The PDK used here is IHP SG13G2 with a modified .lib file: the timing, capacitance and power values were changed, while the .lef, .gds and wire RC files are unchanged. All results below are for the modified .lib, and differ from what the original PDK gives.

--- src/rtl/conv3x3_engine.sv ---
`default_nettype none
// ============================================================================
//  Module   : conv3x3_engine
//  Brief    : 3x3 convolution layer engine with stride 1 and zero padding of 1.
//             It issues one multiply-accumulate per cycle from synchronous RAM
//             read ports. ReLU is optional and the output saturates to DATA_W.
//  Revision : 1.0 - initial release
// ============================================================================
module conv3x3_engine #(
    parameter int IN_CH  = 16,
    parameter int OUT_CH = 32,
    parameter int H      = 14,
    parameter int W      = 14,
    parameter int DATA_W = 32,
    parameter int WGT_W  = 8,
    parameter int ACC_W  = 48,
    localparam int FA = (IN_CH * H * W > 1)       ? $clog2(IN_CH * H * W)       : 1,
    localparam int WA = (OUT_CH * IN_CH * 9 > 1)  ? $clog2(OUT_CH * IN_CH * 9)  : 1,
    localparam int BA = (OUT_CH > 1)              ? $clog2(OUT_CH)              : 1,
    localparam int OA = (OUT_CH * H * W > 1)      ? $clog2(OUT_CH * H * W)      : 1
) (
    input  logic                     clk,
    input  logic                     reset,
    input  logic                     start,
    input  logic                     relu_en,
    output logic                     busy,
    output logic                     done,
    output logic                     fm_rd_en,
    output logic [FA-1:0]            fm_rd_addr,
    input  logic signed [DATA_W-1:0] fm_rd_data,
    output logic [WA-1:0]            wt_rd_addr,
    input  logic signed [WGT_W-1:0]  wt_rd_data,
    output logic [BA-1:0]            b_rd_addr,
    input  logic signed [DATA_W-1:0] b_rd_data,
    output logic                     out_valid,
    input  logic                     out_ready,
    output logic [OA-1:0]            out_addr,
    output logic signed [DATA_W-1:0] out_data
);

    localparam int CW = (IN_CH > 1) ? $clog2(IN_CH) : 1;
    localparam int YW = (H > 1)     ? $clog2(H)     : 1;
    localparam int XW = (W > 1)     ? $clog2(W)     : 1;

    // Saturation bounds for DATA_W, expressed at accumulator width
    localparam logic signed [ACC_W-1:0] SAT_MAX = {{(ACC_W-DATA_W+1){1'b0}}, {(DATA_W-1){1'b1}}};
    localparam logic signed [ACC_W-1:0] SAT_MIN = {{(ACC_W-DATA_W+1){1'b1}}, {(DATA_W-1){1'b0}}};

    typedef enum logic [2:0] {
        S_IDLE      = 3'd0,
        S_LOAD_BIAS = 3'd1,
        S_MAC       = 3'd2,
        S_DRAIN     = 3'd3,
        S_EMIT      = 3'd4,
        S_DONE      = 3'd5
    } state_t;

    state_t state_q, state_d;

    logic [BA-1:0]            f_q;
    logic [YW-1:0]            y_q;
    logic [XW-1:0]            x_q;
    logic [CW-1:0]            c_q;
    logic [1:0]               ky_q;
    logic [1:0]               kx_q;
    logic                     relu_q;
    logic                     tap_ok_q;
    logic signed [ACC_W-1:0]  acc_q;
    logic [OA-1:0]            out_addr_q;
    logic signed [DATA_W-1:0] out_data_q;

    logic                     w_inb;
    logic                     w_first_tap;
    logic                     w_last_tap;
    logic                     w_last_pix;
    logic signed [ACC_W-1:0]  w_prod;
    logic signed [ACC_W-1:0]  w_term;
    logic signed [ACC_W-1:0]  w_acc_sum;
    logic signed [ACC_W-1:0]  w_relu;
    logic signed [DATA_W-1:0] w_sat;

    // Padding taps: the input coordinate falls off one edge of the map
    assign w_inb = !((y_q == '0 && ky_q == 2'd0) || (y_q == YW'(H - 1) && ky_q == 2'd2) ||
                     (x_q == '0 && kx_q == 2'd0) || (x_q == XW'(W - 1) && kx_q == 2'd2));

    assign w_first_tap = (c_q == '0) && (ky_q == 2'd0) && (kx_q == 2'd0);
    assign w_last_tap  = (c_q == CW'(IN_CH - 1)) && (ky_q == 2'd2) && (kx_q == 2'd2);
    assign w_last_pix  = (f_q == BA'(OUT_CH - 1)) && (y_q == YW'(H - 1)) && (x_q == XW'(W - 1));

    // Product of the tap issued last cycle; padding taps contribute zero
    assign w_prod    = ACC_W'(fm_rd_data) * ACC_W'(wt_rd_data);
    assign w_term    = tap_ok_q ? w_prod : '0;
    assign w_acc_sum = acc_q + w_term;
    assign w_relu    = (relu_q && w_acc_sum[ACC_W-1]) ? '0 : w_acc_sum;
    assign w_sat     = (w_relu > SAT_MAX) ? DATA_W'(SAT_MAX) :
                       (w_relu < SAT_MIN) ? DATA_W'(SAT_MIN) : DATA_W'(w_relu);

    assign b_rd_addr = f_q;
    assign out_addr  = out_addr_q;
    assign out_data  = out_data_q;

    // State register
    always_ff @(posedge clk) begin
        if (reset) state_q <= S_IDLE;
        else       state_q <= state_d;
    end

    // Next-state logic and state-decoded outputs
    always_comb begin
        state_d    = state_q;
        busy       = 1'b0;
        done       = 1'b0;
        out_valid  = 1'b0;
        fm_rd_en   = 1'b0;
        fm_rd_addr = '0;
        wt_rd_addr = '0;
        case (state_q)
            S_IDLE: begin
                if (start) state_d = S_LOAD_BIAS;
            end
            S_LOAD_BIAS: begin
                busy    = 1'b1;
                state_d = S_MAC;
            end
            S_MAC: begin
                busy       = 1'b1;
                fm_rd_en   = w_inb;
                fm_rd_addr = w_inb ? FA'(32'(c_q) * 32'(H * W) + (32'(y_q) + 32'(ky_q)) * 32'(W)
                                        + 32'(x_q) + 32'(kx_q) - 32'(W) - 32'd1) : '0;
                wt_rd_addr = WA'(32'(f_q) * 32'(IN_CH * 9) + 32'(c_q) * 32'd9
                                 + 32'(ky_q) * 32'd3 + 32'(kx_q));
                if (w_last_tap) state_d = S_DRAIN;
            end
            S_DRAIN: begin
                busy    = 1'b1;
                state_d = S_EMIT;
            end
            S_EMIT: begin
                busy      = 1'b1;
                out_valid = 1'b1;
                if (out_ready) state_d = w_last_pix ? S_DONE : S_LOAD_BIAS;
            end
            S_DONE: begin
                done    = 1'b1;
                state_d = S_IDLE;
            end
            default: state_d = S_IDLE;
        endcase
    end

    // Counters, accumulator and result registers
    always_ff @(posedge clk) begin
        if (reset) begin
            f_q        <= '0;
            y_q        <= '0;
            x_q        <= '0;
            c_q        <= '0;
            ky_q       <= '0;
            kx_q       <= '0;
            relu_q     <= 1'b0;
            tap_ok_q   <= 1'b0;
            acc_q      <= '0;
            out_addr_q <= '0;
            out_data_q <= '0;
        end else begin
            tap_ok_q <= (state_q == S_MAC) && w_inb;
            case (state_q)
                S_IDLE: begin
                    if (start) begin
                        f_q    <= '0;
                        y_q    <= '0;
                        x_q    <= '0;
                        relu_q <= relu_en;
                    end
                end
                S_LOAD_BIAS: begin
                    c_q  <= '0;
                    ky_q <= '0;
                    kx_q <= '0;
                end
                S_MAC: begin
                    acc_q <= w_first_tap ? ACC_W'(b_rd_data) : w_acc_sum;
                    if (!w_last_tap) begin
                        if (kx_q == 2'd2) begin
                            kx_q <= '0;
                            if (ky_q == 2'd2) begin
                                ky_q <= '0;
                                c_q  <= c_q + CW'(1);
                            end else begin
                                ky_q <= ky_q + 2'd1;
                            end
                        end else begin
                            kx_q <= kx_q + 2'd1;
                        end
                    end
                end
                S_DRAIN: begin
                    acc_q      <= w_acc_sum;
                    out_data_q <= w_sat;
                    out_addr_q <= OA'(32'(f_q) * 32'(H * W) + 32'(y_q) * 32'(W) + 32'(x_q));
                end
                S_EMIT: begin
                    if (out_ready) begin
                        if (x_q == XW'(W - 1)) begin
                            x_q <= '0;
                            if (y_q == YW'(H - 1)) begin
                                y_q <= '0;
                                f_q <= f_q + BA'(1);
                            end else begin
                                y_q <= y_q + YW'(1);
                            end
                        end else begin
                            x_q <= x_q + XW'(1);
                        end
                    end
                end
                default: ;
            endcase
        end
    end

endmodule
`default_nettype wire

--- config.mk ---
export PLATFORM = ihp-sg13g2
export DESIGN_NAME = conv3x3_engine
export DESIGN_NICKNAME = d
export VERILOG_FILES = /design/src/rtl/conv3x3_engine.sv
export SDC_FILE = /design/constraint.sdc
export NUM_CORES = 1
export LEC_CHECK = 0
export ABC_AREA = 1
export BUFFER_PORTS_ARGS = -buffer_cell sg13g2_buf_2
export CAP_MARGIN = 30
export CORE_UTILIZATION = 55
export DETAILED_ROUTE_END_ITERATION = 8
export LIB_FILES = /design/modified/sg13g2_stdcell_typ_1p20V_25C.lib
export PLACE_DENSITY = 0.83
export SETUP_SLACK_MARGIN = 0.3
export SYNTH_ARGS = -nofsm -noshare
export SYNTH_HDL_FRONTEND = slang
export SYNTH_SLANG_ARGS = --single-unit
export TNS_END_PERCENT = 30
--- constraint.sdc ---
create_clock -name clk -period 9.7 [get_ports clk]
set_input_delay 0.97 -clock clk [delete_from_list [all_inputs] [get_ports clk]]
set_output_delay 0.97 -clock clk [all_outputs]
set_load 0.01 [all_outputs]
--- ihp-sg13g2_excerpts/config.mk ---
# Excerpt of ihp-sg13g2/config.mk
# A value set with ?= is a default, which the design's own settings replace.
export DONT_USE_CELLS += \
sg13g2_lgcp_1 \
sg13g2_sighold \
sg13g2_slgcp_1 \
sg13g2_dfrbp_2
export IO_PLACER_V ?= Metal2
export IO_PLACER_H ?= Metal3
export CORE_MARGIN ?= 17.5
export PLACE_DENSITY ?= 0.65
export MIN_ROUTING_LAYER    ?= Metal2
export MAX_ROUTING_LAYER    ?= Metal5
--- ihp-sg13g2_excerpts/tech.lef ---
# Excerpt of ihp-sg13g2/lef/sg13g2_tech.lef
LAYER Metal1
  TYPE ROUTING ;
  DIRECTION HORIZONTAL ;
  PITCH 0.42 ;
  WIDTH 0.16 ;
END Metal1
LAYER Metal2
  TYPE ROUTING ;
  DIRECTION VERTICAL ;
  PITCH 0.48 ;
  WIDTH 0.20 ;
END Metal2
LAYER Metal3
  TYPE ROUTING ;
  DIRECTION HORIZONTAL ;
  PITCH 0.42 ;
  WIDTH 0.20 ;
END Metal3
LAYER Metal4
  TYPE ROUTING ;
  DIRECTION VERTICAL ;
  PITCH 0.48 ;
  WIDTH 0.20 ;
END Metal4
LAYER Metal5
  TYPE ROUTING ;
  DIRECTION HORIZONTAL ;
  PITCH 0.42 ;
  WIDTH 0.20 ;
END Metal5
# Excerpt of ihp-sg13g2/lef/sg13g2_stdcell.lef
SITE CoreSite
  CLASS CORE ;
  SIZE 0.48 BY 3.78 ;
END CoreSite
--- ihp-sg13g2_excerpts/setRC.tcl ---
# Excerpt of ihp-sg13g2/setRC.tcl
# Resistance in kohm and capacitance in pF, per um of wire. Final timing uses extracted values instead.
set_layer_rc -layer Metal2 -resistance 2.53519E-03 -capacitance 1.69121E-04
set_layer_rc -layer Metal3 -resistance 1.54329E-03 -capacitance 1.82832E-04
set_layer_rc -layer Metal4 -resistance 6.31424E-04 -capacitance 1.66454E-04
set_layer_rc -layer Metal5 -resistance 6.84051E-04 -capacitance 8.57431E-05
set_wire_rc -signal -resistance 2.07259E-03 -capacitance 1.73072E-04
set_wire_rc -clock -resistance 2.48603E-03 -capacitance 1.44812E-04
--- ihp-sg13g2_excerpts/modified/cells.lib ---
/* modified .lib: these are not the original PDK's values */
/* Excerpt of the modified library that the flow read. Cells: for some kinds of gate, the type with
   the most instances after synthesis (run 1). It also covers part of the worst setup path after
   layout (run 1). Some of that path's arcs have their delay table, with only the index points near
   the path's slews and loads. Where several tables fit an arc's edges, the slowest sets its delay;
   tables that set no delay on this path are left out. The other tables are samples, cut to their
   first index points. Other cells, attributes and tables are omitted. */
/* /design/modified/sg13g2_stdcell_typ_1p20V_25C.lib (modified) */
library (sg13g2_stdcell_typ_1p20V_25C) {
  delay_model : table_lookup;
  capacitive_load_unit (1,pf);
  leakage_power_unit : "1pW";
  time_unit : "1ns";
  voltage_unit : "1V";
  input_threshold_pct_fall : 50;
  input_threshold_pct_rise : 50;
  nom_voltage : 1.2;
  output_threshold_pct_fall : 50;
  output_threshold_pct_rise : 50;
  slew_lower_threshold_pct_fall : 20;
  slew_lower_threshold_pct_rise : 20;
  slew_upper_threshold_pct_fall : 80;
  slew_upper_threshold_pct_rise : 80;
  power_lut_template (POWER_7x7ds1) {
    variable_1 : input_transition_time;
    variable_2 : total_output_net_capacitance;
  }
  lu_table_template (TIMING_DELAY_7x7ds1) {
    variable_1 : input_net_transition;
    variable_2 : total_output_net_capacitance;
  }
  power_lut_template (passive_POWER_7x1ds1) {
    variable_1 : input_transition_time;
  }
  cell (sg13g2_a21oi_1) {
    area : 9.072;
    cell_leakage_power : 95.0159;
    pin (Y) {
      direction : "output";
      function : "!((A1*A2)+B1)";
      max_capacitance : 0.3;
      timing () {
        related_pin : "B1";
        timing_sense : negative_unate;
        timing_type : combinational;
        when : "(A1 * !A2)";
        cell_rise (TIMING_DELAY_7x7ds1) {
          index_1 ("0.0186, 0.0966");
          index_2 ("0.001, 0.0234, 0.039");
          values ( \
            "0.0690328, 0.277496, 0.418798", \
            "0.1115, 0.332466, 0.474154" \
          );
        }
      }
    }
    pin (A1) {
      direction : "input";
      capacitance : 0.00253169;
      rise_capacitance : 0.00250817;
      fall_capacitance : 0.00255521;
    }
    pin (A2) {
      direction : "input";
      capacitance : 0.00256157;
      rise_capacitance : 0.00260049;
      fall_capacitance : 0.00252265;
    }
    pin (B1) {
      direction : "input";
      capacitance : 0.00241776;
      rise_capacitance : 0.00247699;
      fall_capacitance : 0.00235854;
    }
  }
  cell (sg13g2_and2_1) {
    area : 9.072;
    cell_leakage_power : 123.849;
    pin (X) {
      direction : "output";
      function : "(A*B)";
      max_capacitance : 0.3;
      timing () {
        related_pin : "A";
        timing_sense : positive_unate;
        timing_type : combinational;
        cell_rise (TIMING_DELAY_7x7ds1) {
          index_1 ("0.0186, 0.0966, 0.174");
          index_2 ("0.001, 0.0234");
          values ( \
            "0.131932, 0.268813", \
            "0.19599, 0.334808", \
            "0.238026, 0.378488" \
          );
        }
      }
    }
    pin (A) {
      direction : "input";
      capacitance : 0.00244086;
      rise_capacitance : 0.0024426;
      fall_capacitance : 0.00243911;
    }
    pin (B) {
      direction : "input";
      capacitance : 0.00243468;
      rise_capacitance : 0.00248592;
      fall_capacitance : 0.00238343;
    }
  }
  cell (sg13g2_buf_1) {
    area : 7.2576;
    cell_leakage_power : 79.4282;
    pin (X) {
      direction : "output";
      function : "A";
      max_capacitance : 0.3;
      timing () {
        related_pin : "A";
        timing_sense : positive_unate;
        timing_type : combinational;
        cell_rise (TIMING_DELAY_7x7ds1) {
          index_1 ("0.0186, 0.0966, 0.174, 0.3294, 0.6408");
          index_2 ("0.001, 0.0234, 0.039, 0.0648, 0.108");
          values ( \
            "0.0606351, 0.140684, 0.193847, 0.281599, 0.428182", \
            "0.101229, 0.182058, 0.235307, 0.322922, 0.469729", \
            "0.126621, 0.20835, 0.261498, 0.34926, 0.495871", \
            "0.162148, 0.247299, 0.300347, 0.387712, 0.534151", \
            "0.209908, 0.30379, 0.356383, 0.443637, 0.589532" \
          );
        }
      }
    }
    pin (A) {
      direction : "input";
      capacitance : 0.00208232;
      rise_capacitance : 0.00210931;
      fall_capacitance : 0.00205533;
    }
  }
  cell (sg13g2_dfrbpq_1) {
    area : 48.9888;
    cell_leakage_power : 714.722;
    pin (Q) {
      direction : "output";
      function : "IQ";
      max_capacitance : 0.3;
      timing () {
        related_pin : "CLK";
        timing_sense : non_unate;
        timing_type : rising_edge;
        cell_rise (TIMING_DELAY_7x7ds1) {
          index_1 ("0.0186, 0.0966, 0.174");
          index_2 ("0.001, 0.0234, 0.039");
          values ( \
            "0.203206, 0.288023, 0.344334", \
            "0.252048, 0.337613, 0.394074", \
            "0.285418, 0.370825, 0.427272" \
          );
        }
      }
    }
    pin (CLK) {
      direction : "input";
      capacitance : 0.00193878;
      rise_capacitance : 0.00207854;
      fall_capacitance : 0.00177571;
      internal_power () {
        rise_power (passive_POWER_7x1ds1) {
          index_1 ("0.0186, 0.0966");
          values ( \
            "0.00961072, 0.00927463" \
          );
        }
      }
    }
    pin (D) {
      direction : "input";
      capacitance : 0.000993734;
      rise_capacitance : 0.000986671;
      fall_capacitance : 0.0010008;
    }
    pin (RESET_B) {
      direction : "input";
      capacitance : 0.00356066;
      rise_capacitance : 0.00356761;
      fall_capacitance : 0.00355487;
    }
    ff (IQ,IQN) {
      clear : "RESET_B'";
      clocked_on : "CLK";
      next_state : "D";
    }
  }
  cell (sg13g2_inv_1) {
    area : 5.4432;
    cell_leakage_power : 59.853;
    pin (Y) {
      direction : "output";
      function : "!(A)";
      max_capacitance : 0.3;
    }
    pin (A) {
      direction : "input";
      capacitance : 0.00232263;
      rise_capacitance : 0.00236455;
      fall_capacitance : 0.00228073;
    }
  }
  cell (sg13g2_inv_4) {
    area : 10.8864;
    pin (Y) {
      direction : "output";
      function : "!(A)";
      max_capacitance : 1.2;
      timing () {
        related_pin : "A";
        timing_sense : negative_unate;
        timing_type : combinational;
        cell_fall (TIMING_DELAY_7x7ds1) {
          index_1 ("0.0186, 0.0966");
          index_2 ("0.001, 0.0936, 0.156");
          values ( \
            "0.0219572, 0.0973543, 0.144373", \
            "0.0431734, 0.158864, 0.210014" \
          );
        }
      }
    }
    pin (A) {
      direction : "input";
      capacitance : 0.00908909;
      rise_capacitance : 0.00925206;
      fall_capacitance : 0.00892604;
    }
  }
  cell (sg13g2_nand2_1) {
    area : 7.2576;
    cell_leakage_power : 71.4961;
    pin (Y) {
      direction : "output";
      function : "!(A*B)";
      max_capacitance : 0.3;
      timing () {
        related_pin : "A";
        timing_sense : negative_unate;
        timing_type : combinational;
        cell_fall (TIMING_DELAY_7x7ds1) {
          index_1 ("0.0186, 0.0966, 0.174");
          index_2 ("0.001, 0.0234");
          values ( \
            "0.0542687, 0.223456", \
            "0.0952762, 0.298078", \
            "0.118391, 0.362156" \
          );
        }
      }
    }
    pin (A) {
      direction : "input";
      capacitance : 0.00291479;
      rise_capacitance : 0.00295692;
      fall_capacitance : 0.00287266;
    }
    pin (B) {
      direction : "input";
      capacitance : 0.0030079;
      rise_capacitance : 0.00312699;
      fall_capacitance : 0.0028888;
    }
  }
  cell (sg13g2_nor2_1) {
    area : 7.2576;
    cell_leakage_power : 65.5096;
    pin (Y) {
      direction : "output";
      function : "!(A+B)";
      max_capacitance : 0.3;
      timing () {
        related_pin : "B";
        timing_sense : negative_unate;
        timing_type : combinational;
        cell_fall (TIMING_DELAY_7x7ds1) {
          index_1 ("0.0966, 0.174");
          index_2 ("0.001, 0.0234");
          values ( \
            "0.0544276, 0.150924", \
            "0.0687249, 0.194238" \
          );
        }
      }
      internal_power () {
        related_pin : "B";
        rise_power (POWER_7x7ds1) {
          index_1 ("0.0186, 0.0966");
          index_2 ("0.001, 0.0234, 0.039");
          values ( \
            "0.00242614, 0.00287993, 0.00288265", \
            "0.00233554, 0.00260482, 0.0026434" \
          );
        }
      }
    }
    pin (A) {
      direction : "input";
      capacitance : 0.00203726;
      rise_capacitance : 0.00201816;
      fall_capacitance : 0.00205635;
    }
    pin (B) {
      direction : "input";
      capacitance : 0.00195577;
      rise_capacitance : 0.00200516;
      fall_capacitance : 0.00190638;
    }
  }
  cell (sg13g2_o21ai_1) {
    area : 9.072;
    cell_leakage_power : 84.8488;
    pin (Y) {
      direction : "output";
      function : "!((A1+A2)*B1)";
      max_capacitance : 0.3;
      timing () {
        related_pin : "A1";
        timing_sense : negative_unate;
        timing_type : combinational;
        cell_rise (TIMING_DELAY_7x7ds1) {
          index_1 ("0.0186, 0.0966, 0.174");
          index_2 ("0.001, 0.0234");
          values ( \
            "0.107615, 0.360039", \
            "0.153511, 0.412212", \
            "0.183353, 0.456862" \
          );
        }
      }
    }
    pin (A1) {
      direction : "input";
      capacitance : 0.0034727;
      rise_capacitance : 0.00356811;
      fall_capacitance : 0.00337729;
    }
    pin (A2) {
      direction : "input";
      capacitance : 0.00344082;
      rise_capacitance : 0.00363337;
      fall_capacitance : 0.00324827;
    }
    pin (B1) {
      direction : "input";
      capacitance : 0.00330592;
      rise_capacitance : 0.00339861;
      fall_capacitance : 0.00321323;
    }
  }
  cell (sg13g2_or2_1) {
    area : 9.072;
    cell_leakage_power : 139.023;
    pin (X) {
      direction : "output";
      function : "(A+B)";
      max_capacitance : 0.3;
      timing () {
        related_pin : "A";
        timing_sense : positive_unate;
        timing_type : combinational;
        cell_rise (TIMING_DELAY_7x7ds1) {
          index_1 ("0.0186, 0.0966, 0.174");
          index_2 ("0.001, 0.0234");
          values ( \
            "0.0603124, 0.130905", \
            "0.100078, 0.17123", \
            "0.125722, 0.197804" \
          );
        }
      }
    }
    pin (A) {
      direction : "input";
      capacitance : 0.00224656;
      rise_capacitance : 0.00223796;
      fall_capacitance : 0.00225515;
    }
    pin (B) {
      direction : "input";
      capacitance : 0.00209038;
      rise_capacitance : 0.00213755;
      fall_capacitance : 0.0020432;
    }
  }
  cell (sg13g2_tiehi) {
    area : 7.2576;
    cell_leakage_power : 62.1307;
    pin (L_HI) {
      direction : "output";
      function : "1";
    }
  }
  cell (sg13g2_xnor2_1) {
    area : 14.5152;
    cell_leakage_power : 257.092;
    pin (Y) {
      direction : "output";
      function : "!(A^B)";
      max_capacitance : 0.3;
      timing () {
        related_pin : "A";
        timing_sense : non_unate;
        timing_type : combinational;
        cell_rise (TIMING_DELAY_7x7ds1) {
          index_1 ("0.0186, 0.0966");
          index_2 ("0.001, 0.0234, 0.039");
          values ( \
            "0.0598357, 0.205057, 0.303982", \
            "0.0901316, 0.240441, 0.339767" \
          );
        }
      }
      internal_power () {
        related_pin : "B";
        rise_power (POWER_7x7ds1) {
          index_1 ("0.0186, 0.0966");
          index_2 ("0.001, 0.0234, 0.039");
          values ( \
            "0.00731829, 0.00728787, 0.00712184", \
            "0.00700807, 0.00715311, 0.00711787" \
          );
        }
      }
    }
    pin (A) {
      direction : "input";
      capacitance : 0.00421634;
      rise_capacitance : 0.00424124;
      fall_capacitance : 0.00419145;
    }
    pin (B) {
      direction : "input";
      capacitance : 0.00381623;
      rise_capacitance : 0.00383221;
      fall_capacitance : 0.00380026;
    }
  }
}
(results with the modified .lib)
**Cells and area after synthesis (run 1), for the excerpt's cell types**

Cells by type:

| library cell | number | area (um2) |
|---|---|---|
| nor2_1 | 715 | 5189.2 |
| xnor2_1 | 489 | 7097.9 |
| inv_1 | 423 | 2302.5 |
| a21oi_1 | 330 | 2993.8 |
| dfrbpq_1 | 119 | 5829.7 |
| buf_1 | 88 | 638.7 |
| nand2_1 | 77 | 558.8 |
| o21ai_1 | 26 | 235.9 |
| and2_1 | 23 | 208.7 |
| inv_4 | 9 | 98.0 |
| or2_1 | 7 | 63.5 |
| tiehi | 1 | 7.3 |
| types not in the excerpt (26) | 966 | 11300.5 |
| all cells | 3273 | 36524.3 |

**Worst setup path after layout (run 1), arc by arc**

With extracted wires. A load is pins plus wire; the timer also models wire resistance, so a delay can differ from the table's value at that load.

- Kind: input port to flip-flop
- Arrival at the input port: 0.9700 ns

Arc by arc:

| library cell | arc | edge in and out | input wire delay (ns) | slew at the input (ns) | fanout | output load (pF) | cell delay (ns) |
|---|---|---|---|---|---|---|---|
| buf_2 | A -> X | fall -> fall | 0.0000 | 0.0001 | 2 | 0.0255 | 0.1035 |
| inv_8 | A -> Y | fall -> rise | 0.0005 | 0.0614 | 5 | 0.0153 | 0.0409 |
| buf_1 | A -> X | rise -> rise | 0.0002 | 0.0308 | 8 | 0.0320 | 0.1758 |
| buf_1 | A -> X | rise -> rise | 0.0010 | 0.1658 | 8 | 0.0310 | 0.2310 |
| buf_1 | A -> X | rise -> rise | 0.0011 | 0.1620 | 8 | 0.0422 | 0.2676 |
| buf_1 | A -> X | rise -> rise | 0.0012 | 0.2163 | 7 | 0.0272 | 0.2317 |
| nor2_1 | A -> Y | rise -> fall | 0.0004 | 0.1437 | 2 | 0.0096 | 0.1169 |
| xnor2_1 | A -> Y | fall -> rise | 0.0001 | 0.0797 | 2 | 0.0084 | 0.1328 |
| nor2b_1 | A -> Y | rise -> fall | 0.0001 | 0.1207 | 1 | 0.0031 | 0.0687 |
| a21oi_1 | B1 -> Y | fall -> rise | 0.0000 | 0.0450 | 2 | 0.0108 | 0.1763 |
| xnor2_1 | B -> Y | rise -> rise | 0.0002 | 0.1783 | 2 | 0.0086 | 0.1620 |
| xnor2_1 | B -> Y | rise -> rise | 0.0000 | 0.1352 | 2 | 0.0084 | 0.1471 |
| [... 38 more ...] | - | - | - | - | - | - | - |
| nor3_1 | C -> Y | fall -> rise | 0.0000 | 0.0720 | 1 | 0.0050 | 0.1367 |
| nand2_1 | A -> Y | rise -> fall | 0.0001 | 0.1331 | 1 | 0.0042 | 0.1378 |
| nor3_2 | C -> Y | fall -> rise | 0.0000 | 0.1016 | 1 | 0.0042 | 0.1076 |
| nand2_1 | A -> Y | rise -> fall | 0.0000 | 0.0946 | 1 | 0.0073 | 0.1513 |
| nor3_2 | B -> Y | fall -> rise | 0.0001 | 0.1144 | 1 | 0.0051 | 0.1407 |
| nor2_1 | B -> Y | rise -> fall | 0.0001 | 0.1013 | 1 | 0.0066 | 0.0800 |
| nor2b_2 | A -> Y | fall -> rise | 0.0001 | 0.0690 | 1 | 0.0104 | 0.0933 |
| inv_4 | A -> Y | rise -> fall | 0.0001 | 0.0839 | 4 | 0.0150 | 0.0561 |
| buf_1 | A -> X | fall -> fall | 0.0002 | 0.0372 | 8 | 0.0379 | 0.1806 |
| buf_1 | A -> X | fall -> fall | 0.0009 | 0.1494 | 8 | 0.0480 | 0.2577 |
| nor2_2 | B -> Y | fall -> rise | 0.0007 | 0.1872 | 1 | 0.0099 | 0.1310 |
| nor2b_2 | A -> Y | rise -> fall | 0.0002 | 0.1051 | 1 | 0.0034 | 0.0565 |

- Data arrival time: 8.4681 ns
- Required time: 9.9945 ns
- Setup slack: 1.5264 ns

(results with the modified .lib)
==> reports/qor.tcl, run 1 <==
set qor(initial_cell_density_of_the_core_pct) 56.1
set qor(startpoint) {wt_rd_data[3]}
set qor(timing.critical_path.slowest_stage_cell) {sg13g2_nor3_1}
set qor(drive_gt1_share_pct) 14.7
set qor(synth-compound-area-share_pct) 10.8
set qor(worst_hold_path_type) {flop to flop}
set qor(cap_viol_max_count) 0
set qor(power.ir.vdd_worst_mv) 2.92
set qor(drt_first_iter_violations) 962
set qor(synth_simple_gate_area_share_pct) 37.5
set qor(synth.mux.area_fraction_pct) 0
set qor(insertion_delay_ns) 0.45
set qor(dpl_cell_area_mm2) 0.0381
set qor(floorplan.io_pins) 156
set qor(antenna_violations_before_repair) 0
set qor(cp.depth) 62
set qor(min_period_over_period_pct) 84.3
set qor(seq_area_frac_synth_pct) 16.0
set qor(worst_clock_skew_ns) 0.0146
set qor(most_used_standard_cell_by_instance_count_after_synthesis) {sg13g2_nor2_1}
set qor(detail_route.drc_violations) 0
set qor(area_growth_pct) 8.52
set qor(well_tap_count) 0
set qor(dr_total_vias) 19200
set qor(die_x_um) 293
set qor(final_cell_count_no_fill) 3592
set qor(cts_post_setup_buffers_inserted) 0
set qor(timing.critical_path.mode_cell) {sg13g2_nor2b_2}
set qor(global_route_layer_with_the_greatest_usage) {Metal2}
set qor(path_clk_slew_ns) 0.03
set qor(cts_inserted_buffers) 49
set qor(avgRoutedWirePerCell_um) 18.5
set qor(synth_ff_type) {sg13g2_dfrbpq_1}
set qor(route.final.wire_length_um) 66600
set qor(main_combinational_cell_family_by_area_after_synthesis) {simple AND/OR/NAND/NOR gates}
set qor(power_leakage_nw) 1840
set qor(totalNegativeSetupSlack_ns) 0
set qor(status) {finished with violations}
set qor(globalRoutemetal3Util_pct) 15.4
set qor(fanout_violations) 1
set qor(critPathMaxFanout) 8
set qor(arrival_ns) 8.47
set qor(cts_max_level) 5
set qor(weighted_congestion_at_the_end_of_routability_driven_global_placement) 0.487
set qor(grt_pass1_vias) 18900
set qor(synth_area_leaders) {sg13g2_xnor2_1, sg13g2_dfrbpq_1, sg13g2_nor2_1, sg13g2_a21oi_1, sg13g2_nor2b_1}
set qor(post_synth_instance_area_mm2) 0.0365
set qor(dp_hpwl_um) 56900
set qor(dpl.cell_count) 3534
set qor(timing.critical_path.to_type) {flop}
set qor(metal2_usage_pct) 25.6
set qor(grt_first_pass_wirelength_um) 109000
set qor(grt_setup_unrepaired) {false}
set qor(synth_top_area_share_pct) 19.4
set qor(numClockSinks) 119
set qor(postLayoutCoreUtil_pct) 60.8
set qor(worst_path_largest_cell_delay_ns) 0.32
set qor(synth.avg_cell_area_um2) 11.2
set qor(timing.final.max_slew_violations) 0
set qor(detailedRoute.firstPassIterationCount) 5
set qor(yosys-top-cells-count) {sg13g2_nor2_1, sg13g2_xnor2_1, sg13g2_inv_1}
set qor(post_cts.resized_instances) 0
set qor(syn-instance-count) 3273
set qor(crit_type) {primary input to flop}
set qor(global_route.usage.metal4_pct) 0.239
set qor(die_h_um) 293
set qor(timing_worst_slew_pin_value_ns) 0.845
set qor(p_per_cell_area_mw_per_mm2) 88.3
set qor(violations) {fanout limit}
set qor(diodes) 0
set qor(cts_hold_buffers) 0
set qor(hold_violations) 0
set qor(report.final.setup_viol) 0
set qor(route.detailed.vias_per_inst) 5.34
set qor(crit-reg2reg-launch) {tap_ok_q}
set qor(die-area_mm2) 0.0857
set qor(required_ns) 9.99
set qor(layout.filler_cells) 3775
set qor(design.final.nets) 3662
set qor(worstReg2RegEnd) {out_data[8]}
set qor(synthXorXnorAreaFrac_pct) 24.2
set qor(grtUsageTotal_pct) 10.1
set qor(floorplan.core_area_mm2) 0.0652
set qor(setup.reg_to_reg.worst_slack_ns) 3.11
set qor(timing.slew.headroom_pct) 66.3
set qor(rows) 67
set qor(yosys_register_bits) 119
set qor(clk_root_buffer_cell) {sg13g2_buf_8}
set qor(layout.cell_area.non_filler_mm2) 0.0396
set qor(timing.critical_path.to) {out_data[8]}
set qor(port_buffers) 155
set qor(maximum_frequency_from_static_timing_analysis_mhz) 122
set qor(hold_path.startpoint) {out_addr[5]}
set qor(globalRouteOverflowTotal) 0
set qor(path_buf_inv) 11
set qor(grt_max_degree) 17
set qor(clock_tree.buffer_depth) 3
set qor(finalHoldWorstSlack_ns) 0.407
set qor(synth_cell_types) 38
set qor(yosys.area.top_type) {sg13g2_xnor2_1}
set qor(r2r.worst_path.cells) 58
set qor(crit_family) {simple AND/OR/NAND/NOR gates}
set qor(post-route-min-period_ns) 8.17
set qor(cts_tree) {built}
set qor(ant_nets) 0
set qor(startpoint_type) {primary input}
set qor(yosys_synthesis_warning_count) 1
==> worst register-to-register path, delay by kind of cell, from the launching register on <==
kind / cells / stage delay [ns]
buffers and inverters: 4 / 0.57
AO/OA/AOI/OAI: 2 / 0.28
flip-flops: 1 / 0.24
AND/OR/NAND/NOR: 50 / 5.00
XOR/XNOR: 2 / 0.37
==> layout by cell type (no fill, tap or decap), types with 12 or more instances in the layout <==
cell	count
sg13g2_nor2_1	715
sg13g2_xnor2_1	489
sg13g2_inv_1	423
sg13g2_a21oi_1	330
sg13g2_nor2b_1	268
sg13g2_buf_2	155
sg13g2_nor2b_2	146
sg13g2_nor3_1	138
sg13g2_buf_1	122
sg13g2_xor2_1	121
sg13g2_dfrbpq_1	119
sg13g2_tiehi	119
sg13g2_nor2_2	96
sg13g2_nand2_1	77
sg13g2_nor3_2	38
sg13g2_a22oi_1	36
sg13g2_buf_8	33
sg13g2_o21ai_1	26
sg13g2_and2_1	23
sg13g2_nand2b_1	19
sg13g2_buf_16	16
sg13g2_a221oi_1	12
==> registers in the layout, indices dropped and copies added, names as in the netlist, 3 cells and up <==
signal / count
acc_q: 48
b_rd_addr: 5
c_q: 4
out_addr: 13
out_data: 32
state_q: 3
x_q: 4
y_q: 4
==> final cells by class <==
cell class	count	area, um2	area share [%]
inverters	448	2640	6.65
clock buffers	58	1570	3.96
multi-input cells	2580	26500	66.9
repair buffers	268	2230	5.62
flip-flops and latches	119	5830	14.7
tie cells	119	864	2.18
==> how the worst min path moves through the flow <==
| stage | to | cells after the start |
|---|---|---|
| after global placement | out_addr[5] | 2 |
| after detailed placement | out_addr[5] | 2 |
| after global routing | out_addr[7] | 2 |
| after floorplan | relu_q | 2 |
| after CTS | out_addr[5] | 2 |
| final | out_addr[5] | 2 |
==> power by group <==
part           internal, mW  total, mW  switching, mW
clock network         0.454      0.634          0.179
logic                  1.07       2.13           1.06
registers             0.686      0.733         0.0464
==> per-layer routing <==
metal   wire (um)  vias up  share of wire [%]
Metal1          -    10700                  -
Metal2      36900     8143                 55
Metal3      27100      390                 41
Metal4       2580        0                3.9
Metal5          0        -                  0
==> logic make-up after synthesis <==
group                  count (synthesis)
AND/OR/NAND/NOR                     1554
flip-flops                           119
buffers and inverters                573
other                                  1
XOR/XNOR                             610
AO/OA/AOI/OAI                        416
==> per-stage QoR <==
step | power [mW] | worst slack, ns
3_5_place_dp | 2.85 | 1.15
3_3_place_gp | 2.80 | 1.45
2_1_floorplan | 2.52 | 3.30
4_1_cts | 3.49 | 1.58
6_report | 3.50 | 1.53
5_1_grt | 3.80 | 0.591
(Power assumes the default switching activity.)
==> run 2, diff against run 1 <==
==> constraint.sdc (replaced) <==
create_clock -name clk -period 8.02 [get_ports clk]
set_input_delay 0.802 -clock clk [delete_from_list [all_inputs] [get_ports clk]]
set_output_delay 0.802 -clock clk [all_outputs]
set_load 0.01 [all_outputs]
(results with the modified .lib)
==> reports/qor.tcl, run 2 (same netlist as run 1, synthesis figures left out) <==
set qor(cts_inserted_buffers) 49 ;# unchanged
set qor(numClockSinks) 119 ;# unchanged
set qor(route.final.wire_length_um) 67800 ;# was 66600 um
set qor(rows) 67 ;# unchanged
set qor(well_tap_count) 0 ;# unchanged
set qor(drive_gt1_share_pct) 15.7 ;# was 14.7%
set qor(insertion_delay_ns) 0.45 ;# about the same
set qor(weighted_congestion_at_the_end_of_routability_driven_global_placement) 0.479 ;# was 0.487
set qor(grt_first_pass_wirelength_um) 111000 ;# was 109000 um
set qor(timing.critical_path.to_type) {flop} ;# unchanged
set qor(worst_path_largest_cell_delay_ns) 0.20 ;# was 0.32 ns
set qor(p_per_cell_area_mw_per_mm2) 107 ;# was 88.3 mW/mm2
set qor(layout_common_cells) {sg13g2_nor2_1, sg13g2_xnor2_1, sg13g2_inv_1} ;# unchanged
set qor(port_buffers) 155 ;# unchanged
set qor(detail_route.drc_violations) 0 ;# unchanged
set qor(die-area_mm2) 0.0857 ;# unchanged
set qor(cts_max_level) 5 ;# unchanged
set qor(power_leakage_nw) 1830 ;# was 1840 nW
set qor(area_growth_pct) 9.33 ;# was 8.52%
set qor(timing.critical_path.slowest_stage_cell) {sg13g2_xor2_1} ;# was sg13g2_nor3_1
set qor(avgRoutedWirePerCell_um) 18.8 ;# was 18.5 um
set qor(antenna_violations_before_repair) 0 ;# unchanged
set qor(timing.final.max_slew_violations) 0 ;# unchanged
set qor(worst_clock_skew_ns) 0.0180 ;# was 0.0146 ns
set qor(route.detailed.vias_per_inst) 5.40 ;# was 5.34
set qor(critPathMaxFanout) 8 ;# unchanged
set qor(detail_route.wirelength.metal2_um) 37700 ;# was 36900 um
set qor(cap_viol_max_count) 0 ;# unchanged
set qor(crit_type) {primary input to flop} ;# unchanged
set qor(violations) {fanout limit} ;# unchanged
set qor(fanout_violations) 1 ;# unchanged
set qor(die_x_um) 293 ;# unchanged
set qor(drt_first_iter_violations) 988 ;# was 962
set qor(dr_total_vias) 19500 ;# was 19200
set qor(path_clk_slew_ns) 0.03 ;# about the same
set qor(floorplan.core_area_mm2) 0.0652 ;# unchanged
set qor(cts_tree) {built} ;# unchanged
set qor(report.final.setup_viol) 0 ;# unchanged
set qor(setup.reg_to_reg.worst_slack_ns) 1.81 ;# was 3.11 ns
set qor(globalRouteOverflowTotal) 0 ;# unchanged
set qor(detailedRoute.firstPassIterationCount) 5 ;# unchanged
set qor(grt_max_degree) 17 ;# unchanged
set qor(status) {finished with violations} ;# unchanged
set qor(initial_cell_density_of_the_core_pct) 56.1 ;# unchanged
set qor(grtUsageTotal_pct) 10.3 ;# was 10.1%
set qor(largest_reg_flops) 48 ;# unchanged
set qor(worst_hold_path_type) {flop to flop} ;# unchanged
set qor(startpoint_type) {primary input} ;# unchanged
set qor(totalNegativeSetupSlack_ns) 0 ;# unchanged
set qor(diodes) 0 ;# unchanged
set qor(layout.filler_cells) 3709 ;# was 3775
set qor(dp_hpwl_um) 57200 ;# was 56900 um
set qor(ant_nets) 0 ;# unchanged
set qor(post-route-min-period_ns) 7.10
set qor(grt_setup_unrepaired) {false} ;# unchanged
set qor(path_buf_inv) 8 ;# was 11
set qor(timing_worst_slew_pin_value_ns) 0.828 ;# was 0.845 ns
set qor(timing.slew.headroom_pct) 67.0 ;# was 66.3%
set qor(die_h_um) 293 ;# unchanged
set qor(largest_register) {acc_q} ;# unchanged
set qor(postLayoutCoreUtil_pct) 61.3 ;# was 60.8%
set qor(crit_family) {simple AND/OR/NAND/NOR gates} ;# unchanged
set qor(required_ns) 8.31 ;# was 9.99 ns
set qor(min_period_over_period_pct) 88.5
set qor(design.final.nets) 3673 ;# was 3662
set qor(wl_metal4_um) 2570 ;# was 2580 um
set qor(arrival_ns) 7.39 ;# was 8.47 ns
set qor(timing.critical_path.mode_cell) {sg13g2_nor2b_2} ;# unchanged
set qor(power_mw) 4.26 ;# was 3.50 mW
set qor(clock_tree.buffer_depth) 3 ;# unchanged
set qor(maximum_frequency_from_static_timing_analysis_mhz) 141
set qor(hold_violations) 0 ;# unchanged
set qor(clk_root_buffer_cell) {sg13g2_buf_8} ;# unchanged
set qor(metal3RoutedLength_um) 27600 ;# was 27100 um
set qor(mostFrequentLayoutCell) {sg13g2_nor2_1} ;# unchanged
set qor(power.ir.vdd_worst_mv) 5.14 ;# was 2.92 mV
set qor(floorplan.io_pins) 156 ;# unchanged
set qor(grt_pass1_vias) 19200 ;# was 18900
[run 2: changes by cell type in the layout (fill, tap and decap cells not counted), moves of 2 or more]
| cell | before | now |
|---|---|---|
| sg13g2_buf_8 | 33 | 36 |
| sg13g2_buf_1 | 122 | 120 |
| sg13g2_buf_4 | 0 | 4 |
| sg13g2_a21oi_2 | 8 | 11 |
| sg13g2_nor3_1 | 138 | 130 |
| sg13g2_nor3_2 | 38 | 46 |
| sg13g2_buf_2 | 155 | 161 |
| sg13g2_a21oi_1 | 330 | 327 |
| sg13g2_nor2_2 | 96 | 103 |
| sg13g2_nand2_2 | 6 | 9 |
| sg13g2_nand2_1 | 77 | 74 |
| sg13g2_nor2_1 | 715 | 708 |
[run 2: path summary, 6_finish.rpt]
check	to	start	depth (start not counted)
max reg2reg	out_data[13]	tap_ok_q	61
min reg2reg	out_addr[11]	out_addr[11]	2
min	out_addr[11]	out_addr[11]	2
max	out_data[13]	wt_rd_data[5]	66
[run 2: timing repair]
action                                  4_1_cts  5_1_grt
gates resized for setup                       0       36
endpoints found under the setup margin        0       31
hold buffers                                  0        0
setup buffers                                 0       11
[run 2: tightest hold or removal path: cells and delay by family, from the launching register on]
kind	cells	cell delay (ns)
simple gates	1	0.04
flops	1	0.22
compound gates	1	0.10
[run 2: per-layer routing]
| layer | GRT usage (%) | up-vias | part of all wire, % |
|---|---|---|---|
| Metal2 | 26.5 | 8350 | 56 |
| Metal3 | 15.6 | 430 | 41 |
| Metal1 | - | 10700 | - |
| Metal4 | 0.140 | 2 | 3.8 |
| Metal5 | 0 | - | 0.0059 |
[run 2: layout make-up]
cell class / count / area (um2) / share of cell area (%)
clock buffer: 58 / 1570 / 3.93
inverter: 448 / 2640 / 6.60
multi-input combinational: 2580 / 26600 / 66.7
sequential: 119 / 5830 / 14.6
tie: 119 / 864 / 2.16
timing repair buffer: 279 / 2400 / 6.00
[run 2: per-stage QoR]
| stage | area [um2] | std cells | setup WS (ns) | hold slack [ns] |
|---|---|---|---|---|
| after floorplan | 37400 | 3391 | 1.79 | 0.356 |
| after global placement | 38100 | 3534 | 0.534 | 0.396 |
| after global routing | 39900 | 3603 | 0.244 | 0.430 |
| after CTS | 39700 | 3592 | 0.757 | 0.407 |
| after detailed placement | 38100 | 3534 | 0.328 | 0.395 |
| final | 39900 | 3603 | 0.921 | 0.407 |
[run 2: power breakdown]
group / switching, mW / total, mW / internal (mW)
combinational: 1.31 / 2.61 / 1.31
sequential: 0.0584 / 0.888 / 0.830
clock: 0.214 / 0.764 / 0.549
==> run 3, diff against run 2 <==
--- a/config.mk
+++ b/config.mk
@@ -9,6 +9,7 @@
 export BUFFER_PORTS_ARGS = -buffer_cell sg13g2_buf_2
 export CAP_MARGIN = 30
 export CORE_UTILIZATION = 55
+export CTS_BUF_LIST = sg13g2_buf_4
 export DETAILED_ROUTE_END_ITERATION = 8
 export LIB_FILES = /design/modified/sg13g2_stdcell_typ_1p20V_25C.lib
 export PLACE_DENSITY = 0.83
(results with the modified .lib)
==> reports/qor.tcl, run 3 (same netlist as run 1, synthesis figures left out) <==
set qor(status) {finished with violations} ;# unchanged
set qor(violations) {fanout limit} ;# unchanged
set qor(required_ns) 8.34 ;# was 8.31 ns
set qor(worst_path_largest_cell_delay_ns) 0.20 ;# about the same
set qor(globalRouteOverflowTotal) 0 ;# unchanged
set qor(drive_gt1_share_pct) 15.4 ;# was 15.7%
set qor(path_clk_slew_ns) 0.04 ;# was 0.03 ns
set qor(critPathMaxFanout) 8 ;# unchanged
set qor(grtUsageTotal_pct) 10.1 ;# was 10.3%
set qor(avgRoutedWirePerCell_um) 18.5 ;# was 18.8 um
set qor(insertion_delay_ns) 0.49 ;# was 0.45 ns
set qor(grt_pass1_vias) 19100 ;# was 19200
set qor(initial_cell_density_of_the_core_pct) 56.1 ;# unchanged
set qor(diodes) 0 ;# unchanged
set qor(hold_end) {out_addr[11]} ;# unchanged
set qor(r2r.worst_path.cells) 60 ;# was 61
set qor(report.final.setup_viol) 0 ;# unchanged
set qor(cts_inserted_buffers) 49 ;# unchanged
set qor(layout_common_cells) {sg13g2_nor2_1, sg13g2_xnor2_1, sg13g2_inv_1} ;# unchanged
set qor(timing.slew.headroom_pct) 66.9 ;# was 67.0%
set qor(largest_register) {acc_q} ;# unchanged
set qor(hold_path.startpoint) {out_addr[11]} ;# unchanged
set qor(floorplan.io_pins) 156 ;# unchanged
set qor(area_growth_pct) 6.87 ;# was 9.33%
set qor(grt_first_pass_wirelength_um) 110000 ;# was 111000 um
set qor(min_delay_path_depth) 2 ;# unchanged
set qor(power_leakage_nw) 1860 ;# was 1830 nW
set qor(antenna_violations_before_repair) 0 ;# unchanged
set qor(fanout_violations) 1 ;# unchanged
set qor(die_x_um) 293 ;# unchanged
set qor(power.ir.vdd_worst_mv) 3.70 ;# was 5.14 mV
set qor(die-area_mm2) 0.0857 ;# unchanged
set qor(cap_viol_max_count) 0 ;# unchanged
set qor(crit_family) {simple AND/OR/NAND/NOR gates} ;# unchanged
set qor(drt_first_iter_violations) 954 ;# was 988
set qor(numClockSinks) 119 ;# unchanged
set qor(clock_tree.buffer_depth) 3 ;# unchanged
set qor(hold_violations) 0 ;# unchanged
set qor(post-place-ws_ns) 0.328 ;# unchanged
set qor(route.final.wire_length_um) 66600 ;# was 67800 um
set qor(clk_root_buffer_cell) {sg13g2_buf_4} ;# was sg13g2_buf_8
set qor(die_h_um) 293 ;# unchanged
set qor(arrival_ns) 7.36 ;# was 7.39 ns
set qor(min_period_over_period_pct) 87.8 ;# was 88.5%
set qor(layout.cell_area.non_filler_mm2) 0.0390 ;# was 0.0399 mm2
set qor(cts_tree) {built} ;# unchanged
set qor(layout.filler_cells) 3834 ;# was 3709
set qor(layout_setup_ws_ns) 0.981 ;# was 0.921 ns
set qor(timing.critical_path.mode_cell) {sg13g2_nor2b_2} ;# unchanged
set qor(setup.reg_to_reg.worst_slack_ns) 1.91 ;# was 1.81 ns
set qor(crit_type) {primary input to flop} ;# unchanged
set qor(grt_setup_unrepaired) {false} ;# unchanged
set qor(timing.critical_path.to_type) {flop} ;# unchanged
set qor(grt_max_degree) 17 ;# unchanged
set qor(dp_hpwl_um) 57200 ;# unchanged
set qor(path_buf_inv) 11 ;# was 8
set qor(startpoint_type) {primary input} ;# unchanged
set qor(p_per_cell_area_mw_per_mm2) 98.4 ;# was 107 mW/mm2
set qor(ant_nets) 0 ;# unchanged
set qor(post-route-min-period_ns) 7.04 ;# was 7.10 ns
set qor(rows) 67 ;# unchanged
set qor(route.detailed.vias_per_inst) 5.36 ;# was 5.40
set qor(crit-reg2reg-launch) {tap_ok_q} ;# unchanged
set qor(port_buffers) 155 ;# unchanged
set qor(timing_worst_slew_pin_value_ns) 0.831 ;# was 0.828 ns
set qor(maximum_frequency_from_static_timing_analysis_mhz) 142 ;# was 141 MHz
set qor(worst_hold_path_type) {flop to flop} ;# unchanged
set qor(totalNegativeSetupSlack_ns) 0 ;# unchanged
set qor(detailedRoute.firstPassIterationCount) 5 ;# unchanged
set qor(worst_clock_skew_ns) 0.0178 ;# was 0.0180 ns
set qor(dr_total_vias) 19300 ;# was 19500
set qor(detail_route.drc_violations) 0 ;# unchanged
set qor(timing.final.max_slew_violations) 0 ;# unchanged
set qor(floorplan.core_area_mm2) 0.0652 ;# unchanged
set qor(well_tap_count) 0 ;# unchanged
set qor(largest_reg_flops) 48 ;# unchanged
set qor(timing.critical_path.slowest_stage_cell) {sg13g2_xor2_1} ;# unchanged
set qor(weighted_congestion_at_the_end_of_routability_driven_global_placement) 0.479 ;# unchanged
set qor(design.final.nets) 3667 ;# was 3673
set qor(mostFrequentLayoutCell) {sg13g2_nor2_1} ;# unchanged
set qor(dpl_cell_area_mm2) 0.0381 ;# unchanged
set qor(worstReg2RegEnd) {out_data[11]} ;# was out_data[13]
set qor(cts_max_level) 5 ;# unchanged
[run 3: changes by cell type in the layout (fill, tap and decap cells not counted), sizes merged]
cell / change
buf: -15
inv: +9
[run 3: how the worst max path moves through the flow]
stage | end | from | slack, ns | cells past startpoint
2_1_floorplan | out_data[20] | wt_rd_data[4] | 1.79 | 67
3_3_place_gp | out_data[12] | wt_rd_data[5] | 0.53 | 61
3_5_place_dp | out_data[19] | wt_rd_data[5] | 0.33 | 66
4_1_cts | out_data[11] | wt_rd_data[5] | 0.82 | 66
5_1_grt | out_data[0] | wt_rd_data[5] | 0.28 | 68
6_report | out_data[11] | wt_rd_data[5] | 0.98 | 66
[run 3: worst reg2reg max path, delay by kind of cell, from the launching register on]
family	cells	stage delay [ns]
AO/OA/AOI/OAI	2	0.36
XOR/XNOR	2	0.31
buffers and inverters	5	0.49
flip-flops	1	0.26
AND/OR/NAND/NOR	51	4.52
[run 3: metrics by stage]
step	util (%)	hold WS [ns]	std cells	total power, mW
floorplan	-	0.356	3391	3.05
finish	59.9	0.412	3597	3.84
detailed placement	58.5	0.395	3534	3.46
CTS	59.7	0.412	3592	3.82
global route	59.9	0.436	3597	4.21
global placement	58.5	0.396	3534	3.39
[run 3: area by class of cell]
| type | count | area, um2 | area share (%) |
|---|---|---|---|
| clock inverters | 9 | 49.0 | 0.126 |
| tie cells | 119 | 864 | 2.21 |
| inverters | 448 | 2640 | 6.75 |
| flip-flops and latches | 119 | 5830 | 14.9 |
| repair buffers | 273 | 2330 | 5.97 |
| multi-input cells | 2580 | 26600 | 68.2 |
| clock buffers | 49 | 711 | 1.82 |
[run 3: power by group]
group / switching (mW) / internal, mW
Combinational: 1.30 / 1.30
Clock: 0.152 / 0.207
Sequential: 0.0571 / 0.827
[run 3: repair_timing]
| item | CTS | global route |
|---|---|---|
| resized for setup | 0 | 22 |
| setup buffers | 0 | 5 |
| hold buffers | 0 | 0 |
| hold endpoints to repair | 0 | 0 |
| setup endpoints to repair | 0 | 31 |
[run 3: layer usage]
| layer | vias to the layer above | routed length (um) | GRT usage (%) |
|---|---|---|---|
| Metal1 | 10700 | - | - |
| Metal3 | 369 | 27400 | 15.5 |
| Metal5 | - | 10 | 0 |
| Metal4 | 4 | 2140 | 0.110 |
| Metal2 | 8230 | 37100 | 26.0 |
